`src/rtl/latency_pkg.sv`:
```
// ---------------------------------------------------------------------------
// latency_pkg
// Shared definitions for the latency average reader:
//   - state_t   : reader FSM states (IDLE, DIV, DONE)
//   - DEF_W     : default counter width
//   - DEF_FRAC  : default number of fractional result bits
//   - result_w  : width of the fixed-point average (W + FRAC)
// ---------------------------------------------------------------------------
package latency_pkg;

    typedef enum logic [1:0] {
        IDLE = 2'd0,
        DIV  = 2'd1,
        DONE = 2'd2
    } state_t;

    localparam int DEF_W    = 32;
    localparam int DEF_FRAC = 4;

    function automatic int result_w(input int w, input int frac);
        return w + frac;
    endfunction

endpackage

```
`src/rtl/latency_avg_reader_if.sv`:
```
// ---------------------------------------------------------------------------
// latency_avg_reader_if
// Bundles every non-clock/reset signal of the latency average reader.
//   req              request a read (sampled only while idle)
//   issue_cnt_r      issue count from the latency block (W bits)
//   aggregate_cnt_r  aggregate outstanding-cycle count (W bits)
//   clear            one-cycle clear pulse back to the latency block
//   busy             reader is not idle
//   avg_valid        average result valid
//   avg_ready        consumer accepts the result
//   avg_q            average latency, unsigned Q(W).(FRAC)
//   div_zero         snapshot issue count was zero (qualified by avg_valid)
// Modports:
//   slave  - the reader itself
//   master - the requester / consumer / latency block side
// ---------------------------------------------------------------------------
interface latency_avg_reader_if
    import latency_pkg::*;
#(
    parameter int W    = DEF_W,
    parameter int FRAC = DEF_FRAC
) ();

    localparam int RW = result_w(W, FRAC);

    logic          req;
    logic [W-1:0]  issue_cnt_r;
    logic [W-1:0]  aggregate_cnt_r;
    logic          clear;
    logic          busy;
    logic          avg_valid;
    logic          avg_ready;
    logic [RW-1:0] avg_q;
    logic          div_zero;

    modport slave (
        input  req,
        input  issue_cnt_r,
        input  aggregate_cnt_r,
        input  avg_ready,
        output clear,
        output busy,
        output avg_valid,
        output avg_q,
        output div_zero
    );

    modport master (
        output req,
        output issue_cnt_r,
        output aggregate_cnt_r,
        output avg_ready,
        input  clear,
        input  busy,
        input  avg_valid,
        input  avg_q,
        input  div_zero
    );

endinterface

```
`src/rtl/seq_divider.sv`:
```
// ---------------------------------------------------------------------------
// seq_divider
// Multi-cycle unsigned restoring divider, one quotient bit per cycle, MSB
// first. A start pulse loads the operands and runs W+FRAC iterations.
// Ports:
//   clk       clock
//   rst       asynchronous reset, active-low
//   start     load dividend/divisor and begin dividing
//   dividend  W+FRAC bit dividend
//   divisor   W bit divisor
//   done      high during the cycle whose edge completes the last iteration
//   quotient  final quotient; valid only while done is high
// A zero divisor is not special-cased here: every bit comes out as 1 and the
// caller decides what to report.
// ---------------------------------------------------------------------------
module seq_divider
    import latency_pkg::*;
#(
    parameter int W    = DEF_W,
    parameter int FRAC = DEF_FRAC
) (
    input  logic                clk,
    input  logic                rst,
    input  logic                start,
    input  logic [W+FRAC-1:0]   dividend,
    input  logic [W-1:0]        divisor,
    output logic                done,
    output logic [W+FRAC-1:0]   quotient
);

    localparam int RW    = result_w(W, FRAC);
    localparam int CNT_W = $clog2(RW + 1);

    logic [CNT_W-1:0] cnt;
    logic [W-1:0]     rem;
    logic [W-1:0]     dvs;
    // Dividend bits shift out of the top while quotient bits shift in at the
    // bottom; after RW iterations the register holds the whole quotient.
    logic [RW-1:0]    dq;

    logic [W:0]       partial;
    logic             q_bit;
    logic [W-1:0]     rem_sub;

    always_comb begin
        partial = {rem, dq[RW-1]};
        q_bit   = (partial >= {1'b0, dvs});
        // When q_bit is set the true difference is below dvs, so it fits in
        // W bits and the modulo-2^W subtraction is exact.
        rem_sub = partial[W-1:0] - dvs;
    end

    assign done     = (cnt == CNT_W'(1));
    assign quotient = {dq[RW-2:0], q_bit};

    always_ff @(posedge clk or negedge rst) begin
        if (!rst) begin
            cnt <= '0;
            rem <= '0;
            dvs <= '0;
            dq  <= '0;
        end else if (start) begin
            cnt <= CNT_W'(RW);
            rem <= '0;
            dvs <= divisor;
            dq  <= dividend;
        end else if (cnt != '0) begin
            cnt <= cnt - CNT_W'(1);
            // A clear q_bit means partial < dvs, so its top bit is zero.
            rem <= q_bit ? rem_sub : partial[W-1:0];
            dq  <= {dq[RW-2:0], q_bit};
        end
    end

endmodule

```
`src/rtl/latency_avg_reader.sv`:
```
// ---------------------------------------------------------------------------
// latency_avg_reader
// Reader side of the latency counter interface. On an accepted request it
// snapshots issue_cnt_r and aggregate_cnt_r, divides aggregate by issue with
// a sequential restoring divider and presents the average as an unsigned
// Q(W).(FRAC) value on a valid/ready handshake.
// Ports:
//   clk  clock
//   rst  asynchronous reset, active-low
//   bus  latency_avg_reader_if.slave (req, counters, clear, busy,
//        avg_valid/avg_ready/avg_q, div_zero)
// Optional feature (macro LATENCY_AVG_AUTO_CLEAR_EN):
//   defined   - clear pulses for the one cycle after request acceptance so
//               every read covers a fresh measurement window
//   undefined - clear is tied low and the counters accumulate across reads
// Timing: req accepted at the end of cycle 0 gives avg_valid in cycle
// W+FRAC+1, independent of the data.
// ---------------------------------------------------------------------------
module latency_avg_reader
    import latency_pkg::*;
#(
    parameter int W    = DEF_W,
    parameter int FRAC = DEF_FRAC
) (
    input  logic                   clk,
    input  logic                   rst,
    latency_avg_reader_if.slave    bus
);

    localparam int RW = result_w(W, FRAC);

    state_t        state_q;
    state_t        state_d;
    logic          start;
    logic          busy_c;
    logic          valid_c;
    logic          div_done;
    logic [RW-1:0] quotient;
    logic [RW-1:0] avg_q_q;
    logic          div_zero_q;

    seq_divider #(
        .W    (W),
        .FRAC (FRAC)
    ) u_div (
        .clk      (clk),
        .rst      (rst),
        .start    (start),
        .dividend ({bus.aggregate_cnt_r, {FRAC{1'b0}}}),
        .divisor  (bus.issue_cnt_r),
        .done     (div_done),
        .quotient (quotient)
    );

    always_ff @(posedge clk or negedge rst) begin
        if (!rst) begin
            state_q <= IDLE;
        end else begin
            state_q <= state_d;
        end
    end

    // Requests outside IDLE (including one coinciding with the DONE
    // handshake) are dropped, never queued.
    always_comb begin
        state_d = state_q;
        start   = 1'b0;
        busy_c  = 1'b1;
        valid_c = 1'b0;
        case (state_q)
            IDLE: begin
                busy_c = 1'b0;
                if (bus.req) begin
                    start   = 1'b1;
                    state_d = DIV;
                end
            end
            DIV: begin
                if (div_done) begin
                    state_d = DONE;
                end
            end
            DONE: begin
                valid_c = 1'b1;
                if (bus.avg_ready) begin
                    state_d = IDLE;
                end
            end
            default: begin
                state_d = IDLE;
            end
        endcase
    end

    // Result registers: only written at acceptance and at the end of the
    // division, so they stay stable under backpressure and keep their value
    // after the handshake.
    always_ff @(posedge clk or negedge rst) begin
        if (!rst) begin
            avg_q_q    <= '0;
            div_zero_q <= 1'b0;
        end else begin
            if (start) begin
                div_zero_q <= (bus.issue_cnt_r == '0);
            end
            if ((state_q == DIV) && div_done) begin
                avg_q_q <= div_zero_q ? '0 : quotient;
            end
        end
    end

`ifdef LATENCY_AVG_AUTO_CLEAR_EN
    logic clear_q;

    // Registered from acceptance so the clear lands in the cycle after the
    // snapshot edge; events in the acceptance cycle are already captured.
    always_ff @(posedge clk or negedge rst) begin
        if (!rst) begin
            clear_q <= 1'b0;
        end else begin
            clear_q <= start;
        end
    end

    assign bus.clear = clear_q;
`else
    assign bus.clear = 1'b0;
`endif

    assign bus.busy      = busy_c;
    assign bus.avg_valid = valid_c;
    assign bus.avg_q     = avg_q_q;
    assign bus.div_zero  = div_zero_q;

endmodule

```
`src/flat_wrapper.sv`:
```
// flat-port wrapper written by rule: the top's interface ports become plain ports
module latency_avg_reader_flat import latency_pkg::*;
#(
    parameter int W    = DEF_W,
    parameter int FRAC = DEF_FRAC
)
  (clk, rst, bus_req, bus_issue_cnt_r, bus_aggregate_cnt_r, bus_avg_ready, bus_clear, bus_busy, bus_avg_valid, bus_avg_q, bus_div_zero);
  latency_avg_reader_if #(.W(W), .FRAC(FRAC)) bus_i ();
  input  logic clk;
  input  logic rst;
  input wire logic [$bits(bus_i.req)-1:0] bus_req;
  input wire logic [$bits(bus_i.issue_cnt_r)-1:0] bus_issue_cnt_r;
  input wire logic [$bits(bus_i.aggregate_cnt_r)-1:0] bus_aggregate_cnt_r;
  input wire logic [$bits(bus_i.avg_ready)-1:0] bus_avg_ready;
  output wire logic [$bits(bus_i.clear)-1:0] bus_clear;
  output wire logic [$bits(bus_i.busy)-1:0] bus_busy;
  output wire logic [$bits(bus_i.avg_valid)-1:0] bus_avg_valid;
  output wire logic [$bits(bus_i.avg_q)-1:0] bus_avg_q;
  output wire logic [$bits(bus_i.div_zero)-1:0] bus_div_zero;
  assign bus_i.req = bus_req;
  assign bus_i.issue_cnt_r = bus_issue_cnt_r;
  assign bus_i.aggregate_cnt_r = bus_aggregate_cnt_r;
  assign bus_i.avg_ready = bus_avg_ready;
  assign bus_clear = bus_i.clear;
  assign bus_busy = bus_i.busy;
  assign bus_avg_valid = bus_i.avg_valid;
  assign bus_avg_q = bus_i.avg_q;
  assign bus_div_zero = bus_i.div_zero;
  latency_avg_reader #(.W(W), .FRAC(FRAC)) u_core (.clk(clk), .rst(rst), .bus(bus_i));
endmodule
```
`config.mk`:
```
export PLATFORM = ihp-sg13g2
export DESIGN_NAME = latency_avg_reader_flat
export DESIGN_NICKNAME = d
export VERILOG_FILES = /design/src/rtl/latency_pkg.sv /design/src/rtl/latency_avg_reader_if.sv /design/src/rtl/seq_divider.sv /design/src/rtl/latency_avg_reader.sv /design/src/flat_wrapper.sv
export SDC_FILE = /design/constraint.sdc
export NUM_CORES = 1
export LEC_CHECK = 0
export CORE_MARGIN = 20
export CORE_UTILIZATION = 63
export CTS_BUF_LIST = sg13g2_buf_16
export DETAILED_ROUTE_END_ITERATION = 6
export DONT_BUFFER_PORTS = 1
export PLACE_DENSITY = 0.94
export SLEW_MARGIN = 20
export SYNTH_ARGS = -nofsm -noshare
export SYNTH_HDL_FRONTEND = slang
export SYNTH_SLANG_ARGS = --single-unit
```
`constraint.sdc`:
```
create_clock -name clk -period 2.15 [get_ports clk]
set_input_delay 0.1075 -clock clk [delete_from_list [all_inputs] [get_ports clk]]
set_output_delay 0.1075 -clock clk [all_outputs]
set_load 0.05 [all_outputs]
```
==> impl_summary.md, run 1 <==
Finish
The sequential cell area in the final layout is 7120 um2. In the final layout, the multi-input gates occupy 7750 um2. For this run, the number of standard cells in the final layout without fillers is 1210. The net count of the finished layout is 1265. The number of antenna diodes in the final layout is 0.

The synthesis-to-finish area growth is 24.5%. Fill cells in the final layout number 701. Cells with a size suffix above 1 make up 9.92% of the layout.

Run status
The flow ran to the end, but the final reports show violations. The final reports fail on negative hold slack, max-fanout violations, negative setup slack.

Timing
The max-fanout violation count is 1. Once routing completed, OpenROAD measured the worst setup slack at -0.211 ns. Hold timing on the final database bottoms out at a slack of -0.0572 ns. The final number of max-transition violations came to 0. Setup violations remaining at the end of the flow were counted as 32.

The peak clock frequency supported by timing is 0.424 GHz. The transition at the pin with the smallest max-transition slack is 0.554 ns. In this run the tightest slew margin relative to its limit is 77.9%.

Dividing the final minimum period by the clock period gives 110%. The smallest clock period supported by the final layout is computed as 2.36 ns. The worst clock skew on the final layout is 0.0309 ns. The number of hold violations in the final report was 33. Setup repair after global routing could not meet its margin everywhere.

Synthesis
The cell area after synthesis is 15600 um2. Of the synthesized area, sequential elements account for 45.5%. Counting flops and latches in the post-synthesis netlist gives 145. By area the synthesized netlist is led by sg13g2_dfrbpq_1 46%, sg13g2_o21ai_1 8.4%, sg13g2_nand2_1 6.5%. Synthesis produced 1036 cells. The area share of the largest cell type after synthesis is 45.5%. The total nets after synthesis is 1104.

Summed over all instances, the cell type with the most area after synthesis is sg13g2_dfrbpq_1. For this run, the number of Yosys warnings is 1. The number of library cell types mapped by synthesis is 34. A synthesized cell averages 15.1 um2.

Setup path
At the worst endpoint, the required time is 2.30 ns. Data on the critical path arrives at its endpoint at 2.51 ns. The type of element capturing the critical path is a flop. The worst setup path is launched from a flop.

The critical setup path kind is flop to flop. The maximum fanout encountered on the critical timing path is 7.

Drt
The routed wire length per instance is 38.7 um. The remaining antenna violation count is 0. Across all layers, the routed design uses 9680 vias. The ratio of routed vias to standard cells is 8.00. For this block, wires on Metal2 add up to 20700 um. After detailed routing, the total wire length is 46800 um. Wire segments on Metal3 add up to 17100 um in the final route. In the routed design, unresolved DRC markers number 0. Before antenna repair, the detailed router went through 5 iterations. The initial detailed-routing violation count is 1271. The top layer reached by signal wires is Metal5. The sum of Metal4 wire segment lengths after detailed routing is 8550 um.

Die
Measured along the y axis, the die boundary spans 197 um. Once the floorplan was initialized, standard cells occupied 65.8% of the core. The number of tapcells is 0. The die is 197 um wide. The floorplan step defined a core boundary enclosing 23700 um2.

The floorplan step defined a die boundary enclosing 39000 um2. The floorplan has 40 rows. 108 I/O pins were placed.

Placed design
The number of port buffers is 0. The wire-length estimate of the detail-placed layout is 22800 um. In this run, placement finished with an instance count of 1044. The final weighted congestion in routability-driven placement is 0.511.

Global routing
The first global-routing pass estimated 62300 um of wire. The global-route total usage across every layer is 13.9%. The pin count of the biggest net entering global routing is 146. The number of global-route vias before repair is 8426. The number of antenna violations at the first check in global routing is 0. The total global routing overflow is 0.

Clocking
The total number of clock tree sinks is 145. The cell sitting at the root of the clock tree is a sg13g2_buf_16. The total CTS buffers is 49. The number of H-tree levels is 5.

The clock passes through at most 3 buffers. Clock-pin slew was measured on the worst setup and hold paths at 0.02 ns. The source-to-sink clock delay at the later pin of the worst-skew pair is 0.31 ns.

TritonCTS built the clock tree.

Min path
The path class of the tightest hold or removal check is input port to asynchronous set/reset pin.

Run
The total of max-cap violations is 0.
## cell families (layout without fill, tap and decap cells)
family	count (synthesis)	count (layout)	share of synthesized area, %
XOR/XNOR	66	66	6.14
other	1	1	0.0465
AND/OR/NAND/NOR	426	426	24.0
multiplexers	21	21	2.44
AO/OA/AOI/OAI	265	265	16.2
buffers and inverters	112	286	5.59
flip-flops	145	145	45.5
## layer usage
layer   global-route usage, %  up-vias
Metal4                   2.56       76
Metal3                   18.6     1148
Metal5                      0        -
Metal1                      -     3952
Metal2                   36.6     4504
## metrics by stage
stage          hold slack, ns  worst slack [ns]  instance area [um2]  setup TNS, ns  util, %
2_1_floorplan           0.189             0.362                15600              0        -
4_1_cts               0.00975           0.00142                19000              0     80.0
3_3_place_gp            0.200             0.134                15600              0     65.6
3_5_place_dp            0.208            0.0106                15600              0     65.6
6_report              -0.0572            -0.211                19400          -3.94     81.8
5_1_grt                0.0109            -0.230                19400          -4.80     81.8
## final timing paths
path	start	endpoint	slack, ns	cells after the start
setup / recovery	u_core.u_div.dvs[10]$_DFFE_PN0P_	u_core.u_div.rem[11]$_DFFE_PN0P_	-0.21	14
setup reg to reg	u_core.u_div.dvs[10]$_DFFE_PN0P_	u_core.u_div.rem[11]$_DFFE_PN0P_	-0.21	14
min in group clk	bus_issue_cnt_r[19]	u_core.bus.div_zero$_DFFE_PN0P_	0.05	4
max in group asynchronous	rst	u_core.u_div.dvs[13]$_DFFE_PN0P_	2.02	0
hold / removal	rst	u_core.u_div.rem[22]$_DFFE_PN0P_	-0.06	0
hold reg to reg	u_core.u_div.dq[5]$_DFFE_PN0P_	u_core.bus.avg_q[6]$_DFFE_PN0P_	0.30	2
## worst max-delay path: stages, from the launching register on
cell,delay [ns]
sg13g2_dfrbpq_1,0.24
sg13g2_inv_1,0.14
sg13g2_o21ai_1,0.23
sg13g2_nand3_1,0.17
sg13g2_a221oi_1,0.21
sg13g2_buf_2,0.15
sg13g2_a21oi_2,0.13
sg13g2_nor4_2,0.27
sg13g2_nor4_2,0.10
sg13g2_buf_2,0.11
sg13g2_buf_8,0.09
sg13g2_buf_8,0.09
sg13g2_nand2_1,0.06
sg13g2_xor2_1,0.16
sg13g2_a21oi_1,0.09
## state kept, by name, indices dropped and copies added (netlist names)
signal,flops
u_core.u_div.cnt,6
u_core.bus.avg_q,36
u_core.bus.div_zero,1
u_core.state_q,2
u_core.u_div.dvs,32
u_core.u_div.dq,36
u_core.u_div.rem,32
## synthesized netlist by cell type
master,number
sg13g2_and2_1,44
sg13g2_nand2_1,140
sg13g2_buf_16,1
sg13g2_buf_8,1
sg13g2_nor3_1,14
sg13g2_or2_1,5
sg13g2_xnor2_1,47
sg13g2_o21ai_1,145
sg13g2_or4_1,8
sg13g2_buf_2,13
sg13g2_tielo,1
sg13g2_nand3b_1,6
sg13g2_nor4_2,3
sg13g2_nor2b_1,24
sg13g2_nor2_2,9
sg13g2_buf_1,62
sg13g2_nand3_1,17
sg13g2_a21oi_1,88
sg13g2_a22oi_1,9
sg13g2_nor4_1,17
sg13g2_nor2b_2,1
sg13g2_inv_1,30
sg13g2_nand2b_1,71
sg13g2_a221oi_1,7
sg13g2_a21o_1,6
sg13g2_nand4_1,14
sg13g2_and3_1,4
sg13g2_or3_1,6
sg13g2_a21oi_2,10
sg13g2_nor2_1,43
sg13g2_buf_4,5
sg13g2_xor2_1,19
sg13g2_dfrbpq_1,145
sg13g2_mux2_1,21
## area by class of cell
type / instances / area share (%)
Clock buffer: 49 / 11.4
Clock inverter: 15 / 0.420
Inverter: 30 / 0.841
Multi-Input combinational cell: 778 / 39.9
Sequential cell: 145 / 36.6
Tie cell: 1 / 0.0374
Timing Repair Buffer: 192 / 10.7
## cells in the final DEF (no fill, tap or decap), types with 11 or more instances in the layout
cell / Yosys / routed
sg13g2_xnor2_1: 47 / 47
sg13g2_inv_1: 30 / 45
sg13g2_nand2_1: 140 / 138
sg13g2_nor2b_1: 24 / 23
sg13g2_buf_1: 62 / 104
sg13g2_nand3_1: 17 / 17
sg13g2_a21oi_1: 88 / 81
sg13g2_nor3_1: 14 / 14
sg13g2_a21oi_2: 10 / 17
sg13g2_xor2_1: 19 / 19
sg13g2_nand4_1: 14 / 14
sg13g2_nor4_1: 17 / 11
sg13g2_nor2_1: 43 / 43
sg13g2_buf_16: 1 / 49
sg13g2_and2_1: 44 / 43
sg13g2_dlygate4sd3_1: 0 / 66
sg13g2_dfrbpq_1: 145 / 138
sg13g2_mux2_1: 21 / 21
sg13g2_o21ai_1: 145 / 145
sg13g2_buf_2: 13 / 18
sg13g2_nand2b_1: 71 / 69
## what timing repair did
item                                    4_1_cts  5_1_grt
hold buffers                                 66        0
hold endpoints to repair                     67        0
endpoints found under the setup margin        9       34
setup buffers                                 2       35
gates resized for setup                       1       34
pin swaps                                     1       32
Power of run 1 is left out: the tool's default activity adds up to more than one toggle a clock period on the data nets, which glitch-free logic cannot reach.
==> run 2: changes to the inputs <==
==> constraint.sdc (replaced) <==
create_clock -name clk -period 2.15 [get_ports clk]
set_input_delay 0.1075 -clock clk [delete_from_list [all_inputs] [get_ports clk]]
set_output_delay 0.1075 -clock clk [all_outputs]
set_load 0.005 [all_outputs]
==> impl_summary.md, run 2 (synthesis gave the netlist of run 1 again) <==
Timing
The number of hold violations in the final report is 24 (-27%). The worst-case hold slack came to -0.0585 ns (-0.00125 ns). The post-route setup TNS was -0.885 ns (+3.06 ns). The minimum clock period is 2.29 ns (-0.0758 ns). The max-fanout violation count is 1 (unchanged).

The final number of max-transition violations is 0 (unchanged). The worst clock skew on the final layout is 0.0272 ns (-0.00364 ns). The transition at the pin with the smallest max-transition slack is 0.522 ns (-0.0319 ns).

The peak clock frequency supported by timing is 0.438 GHz (+3.3%). The final number of setup-violating endpoints is 18 (-44%). The post-layout worst setup margin was -0.135 ns (+0.0758 ns). The fraction of the cycle the final worst path needs was 106% (-3.5 points). The headroom to the max-slew limit is 79.2% (+1.3 points).

Global routing
The global-route total usage across every layer came to 14.3% (+0.49 points). The number of global-route vias before repair was 8544 (+1.4%). The wire length of the first global-routing pass is 64000 um (+2.7%). The pin count of the biggest net entering global routing was 146 (unchanged). The number of antenna violations at the first check in global routing is 0 (unchanged).

The total global routing overflow was 0 (unchanged).

Finish
The area growth from synthesis to layout is 23.9%. The final standard cell count with taps included and fillers excluded is 1199 (-0.91%). The layout cell share with drive strength beyond 1 came to 10.3% (+0.42 points). The net count of the finished layout is 1254 (-0.87%). The number of antenna cells inserted is 0 (unchanged).

The combined area of the multi-input logic cells is 7740 um2 (-0.16%). The sequential cell area in the final layout came to 7120 um2 (+0.10%). The most common library cell in the layout ignoring fill and taps is sg13g2_o21ai_1. In the layout the commonest cells are 145 x sg13g2_o21ai_1, 140 x sg13g2_nand2_1, 134 x sg13g2_dfrbpq_1.

The cell area after layout is 19300 um2 (-0.42%). The number of fill cells in the layout is 689 (-1.7%).

Drt
The remaining antenna violation count was 0 (unchanged). The ratio of routed vias to standard cells is 7.98 (-0.28%). The initial detailed-routing violation count is 1453 (+14%). The total iterations of the first detailed-routing run is 5 (unchanged).

The routed wire length per instance was 39.6 um (+2.4%). The count of vias placed by the detailed router was 9565 (-1.2%). The total length of routed wires is 47500 um (+1.4%). The number of DRC violations after detailed routing came to 0 (unchanged).

Clocking
The buffer type at the clock tree root is sg13g2_buf_16. The clock slew seen by the registers of the worst setup and hold paths is 0.02 ns (about the same). The number of H-tree levels came to 5 (unchanged). The maximum buffer depth of the clock tree is 3 (unchanged). The source-to-sink clock delay at the later pin of the worst-skew pair is 0.30 ns (about the same). The total CTS buffers is 49 (unchanged). TritonCTS built the clock tree. The total number of clock tree sinks is 145 (unchanged).

Die
The number of tapcells came to 0 (unchanged). The overall die area was 39000 um2 (unchanged). The area of the core region is 23700 um2 (unchanged). The initial standard-cell utilization of the core came to 65.8% (unchanged). The number of placement rows is 40 (unchanged). The die height was 197 um (unchanged).

The horizontal die dimension is 197 um (unchanged). The number of placed I/O pins is 108 (unchanged).

Setup path
The critical path's slowest cell is sg13g2_dfrbpq_1. The signal on the critical path passes through nor2b_2 > o21ai_1 > nand3_1 > a221oi_1 > buf_2 > buf_1 > nand2_1 > a21oi_2 > o21ai_1 > xnor2_1 > nand2_1 > xor2_1 > a21oi_1. The maximum fanout encountered on the critical timing path is 5 (-2). The type of element capturing the critical path is a flop. The buffer and inverter count on the worst path is 2 (-3). The biggest cell delay along the critical path is 0.25 ns (-0.02 ns). The worst setup path is of the flop to flop kind. The data arrival at the endpoint of the critical path is 2.43 ns (-0.08 ns).

The kind of cell with the highest combined delay on the critical path is compound AO/OA/AOI/OAI gates. The data required time of the critical path was 2.29 ns (about the same). The startpoint type of the worst setup path is a flop.

Placed design
The final weighted congestion in routability-driven placement is 0.509 (-0.39%). The post-DP HPWL was 23100 um (+1.3%). The number of port buffers was 0 (unchanged). The post-placement cell area was 15600 um2 (about the same). The number of instances in the placed design is 1045 (+0.096%). The worst setup slack after placement was 0.0181 ns (+0.00743 ns).

Run status
The checks that failed: negative hold slack, max-fanout violations, negative setup slack. The run finished, with violations left.

Min path
The worst hold path belongs to the class input port to asynchronous set/reset pin.

Run
The total of max-cap violations is 0 (unchanged).
==> run 2: cell types whose count changed in the layout (fill, tap and decap cells not counted), moves of 3 or more <==
| cell | delta |
|---|---|
| sg13g2_dfrbpq_1 | -4 |
| sg13g2_nor2b_2 | +3 |
| sg13g2_dfrbpq_2 | +4 |
| sg13g2_inv_2 | +3 |
| sg13g2_a21oi_1 | +5 |
| sg13g2_a21oi_2 | -5 |
| sg13g2_buf_1 | -10 |
| sg13g2_nor2b_1 | -3 |
| sg13g2_inv_1 | -3 |
==> run 2: layout make-up <==
class                      instances  share of cell area [%]
clock buffer                      49                    11.5
clock inverter                    15                   0.422
inverter                          30                   0.873
multi-input combinational        778                    40.0
sequential                       145                    36.8
tie                                1                  0.0375
timing repair buffer             181                    10.3
==> run 2: worst paths after layout <==
kind                                             startpoint                                to  slack (ns)  cells past startpoint
max reg2reg                 u_core.u_div.dvs[9]$_DFFE_PN0P_  u_core.u_div.rem[16]$_DFFE_PN0P_       -0.14                     13
max                         u_core.u_div.dvs[9]$_DFFE_PN0P_  u_core.u_div.rem[16]$_DFFE_PN0P_       -0.14                     13
min                                                     rst  u_core.u_div.rem[14]$_DFFE_PN0P_       -0.06                      0
max in group asynchronous                               rst  u_core.u_div.dvs[19]$_DFFE_PN0P_        2.01                      0
min reg2reg                u_core.bus.avg_q[10]$_DFFE_PN0P_  u_core.bus.avg_q[10]$_DFFE_PN0P_        0.30                      2
min in group clk                        bus_issue_cnt_r[19]   u_core.bus.div_zero$_DFFE_PN0P_        0.08                      4
==> run 2: per-stage QoR <==
step | hold slack [ns] | util, %
2_1_floorplan | 0.189 | -
3_3_place_gp | 0.195 | 65.7
3_5_place_dp | 0.204 | 65.7
4_1_cts | 0.0200 | 80.2
5_1_grt | 0.00780 | 81.5
6_report | -0.0585 | 81.5
==> run 2: worst reg2reg max path, stage by stage (launching register included) <==
cell,delay [ns]
sg13g2_dfrbpq_1,0.25
sg13g2_nor2b_2,0.09
sg13g2_o21ai_1,0.17
sg13g2_nand3_1,0.13
sg13g2_a221oi_1,0.22
sg13g2_buf_2,0.15
sg13g2_buf_1,0.13
sg13g2_nand2_1,0.18
sg13g2_a21oi_2,0.14
sg13g2_o21ai_1,0.13
sg13g2_xnor2_1,0.18
sg13g2_nand2_1,0.15
sg13g2_xor2_1,0.14
sg13g2_a21oi_1,0.10
==> run 2: metal layers <==
layer | routed length [um] | share of wire, % | track usage, % | vias up
Metal1 | - | - | - | 3928
Metal2 | 20900 | 44 | 37.8 | 4462
Metal3 | 17500 | 37 | 18.7 | 1090
Metal4 | 8620 | 18 | 3.40 | 85
Metal5 | 513 | 1.1 | 0.0626 | -
==> run 2: repair_timing <==
action | in CTS | in global routing
gates resized for setup | 0 | 40
pin swaps | 3 | 20
hold buffers | 66 | 0
setup buffers | 7 | 17
setup endpoints to repair | 13 | 32
hold endpoints to repair | 67 | 0
Power of run 2 is left out for the same reason.
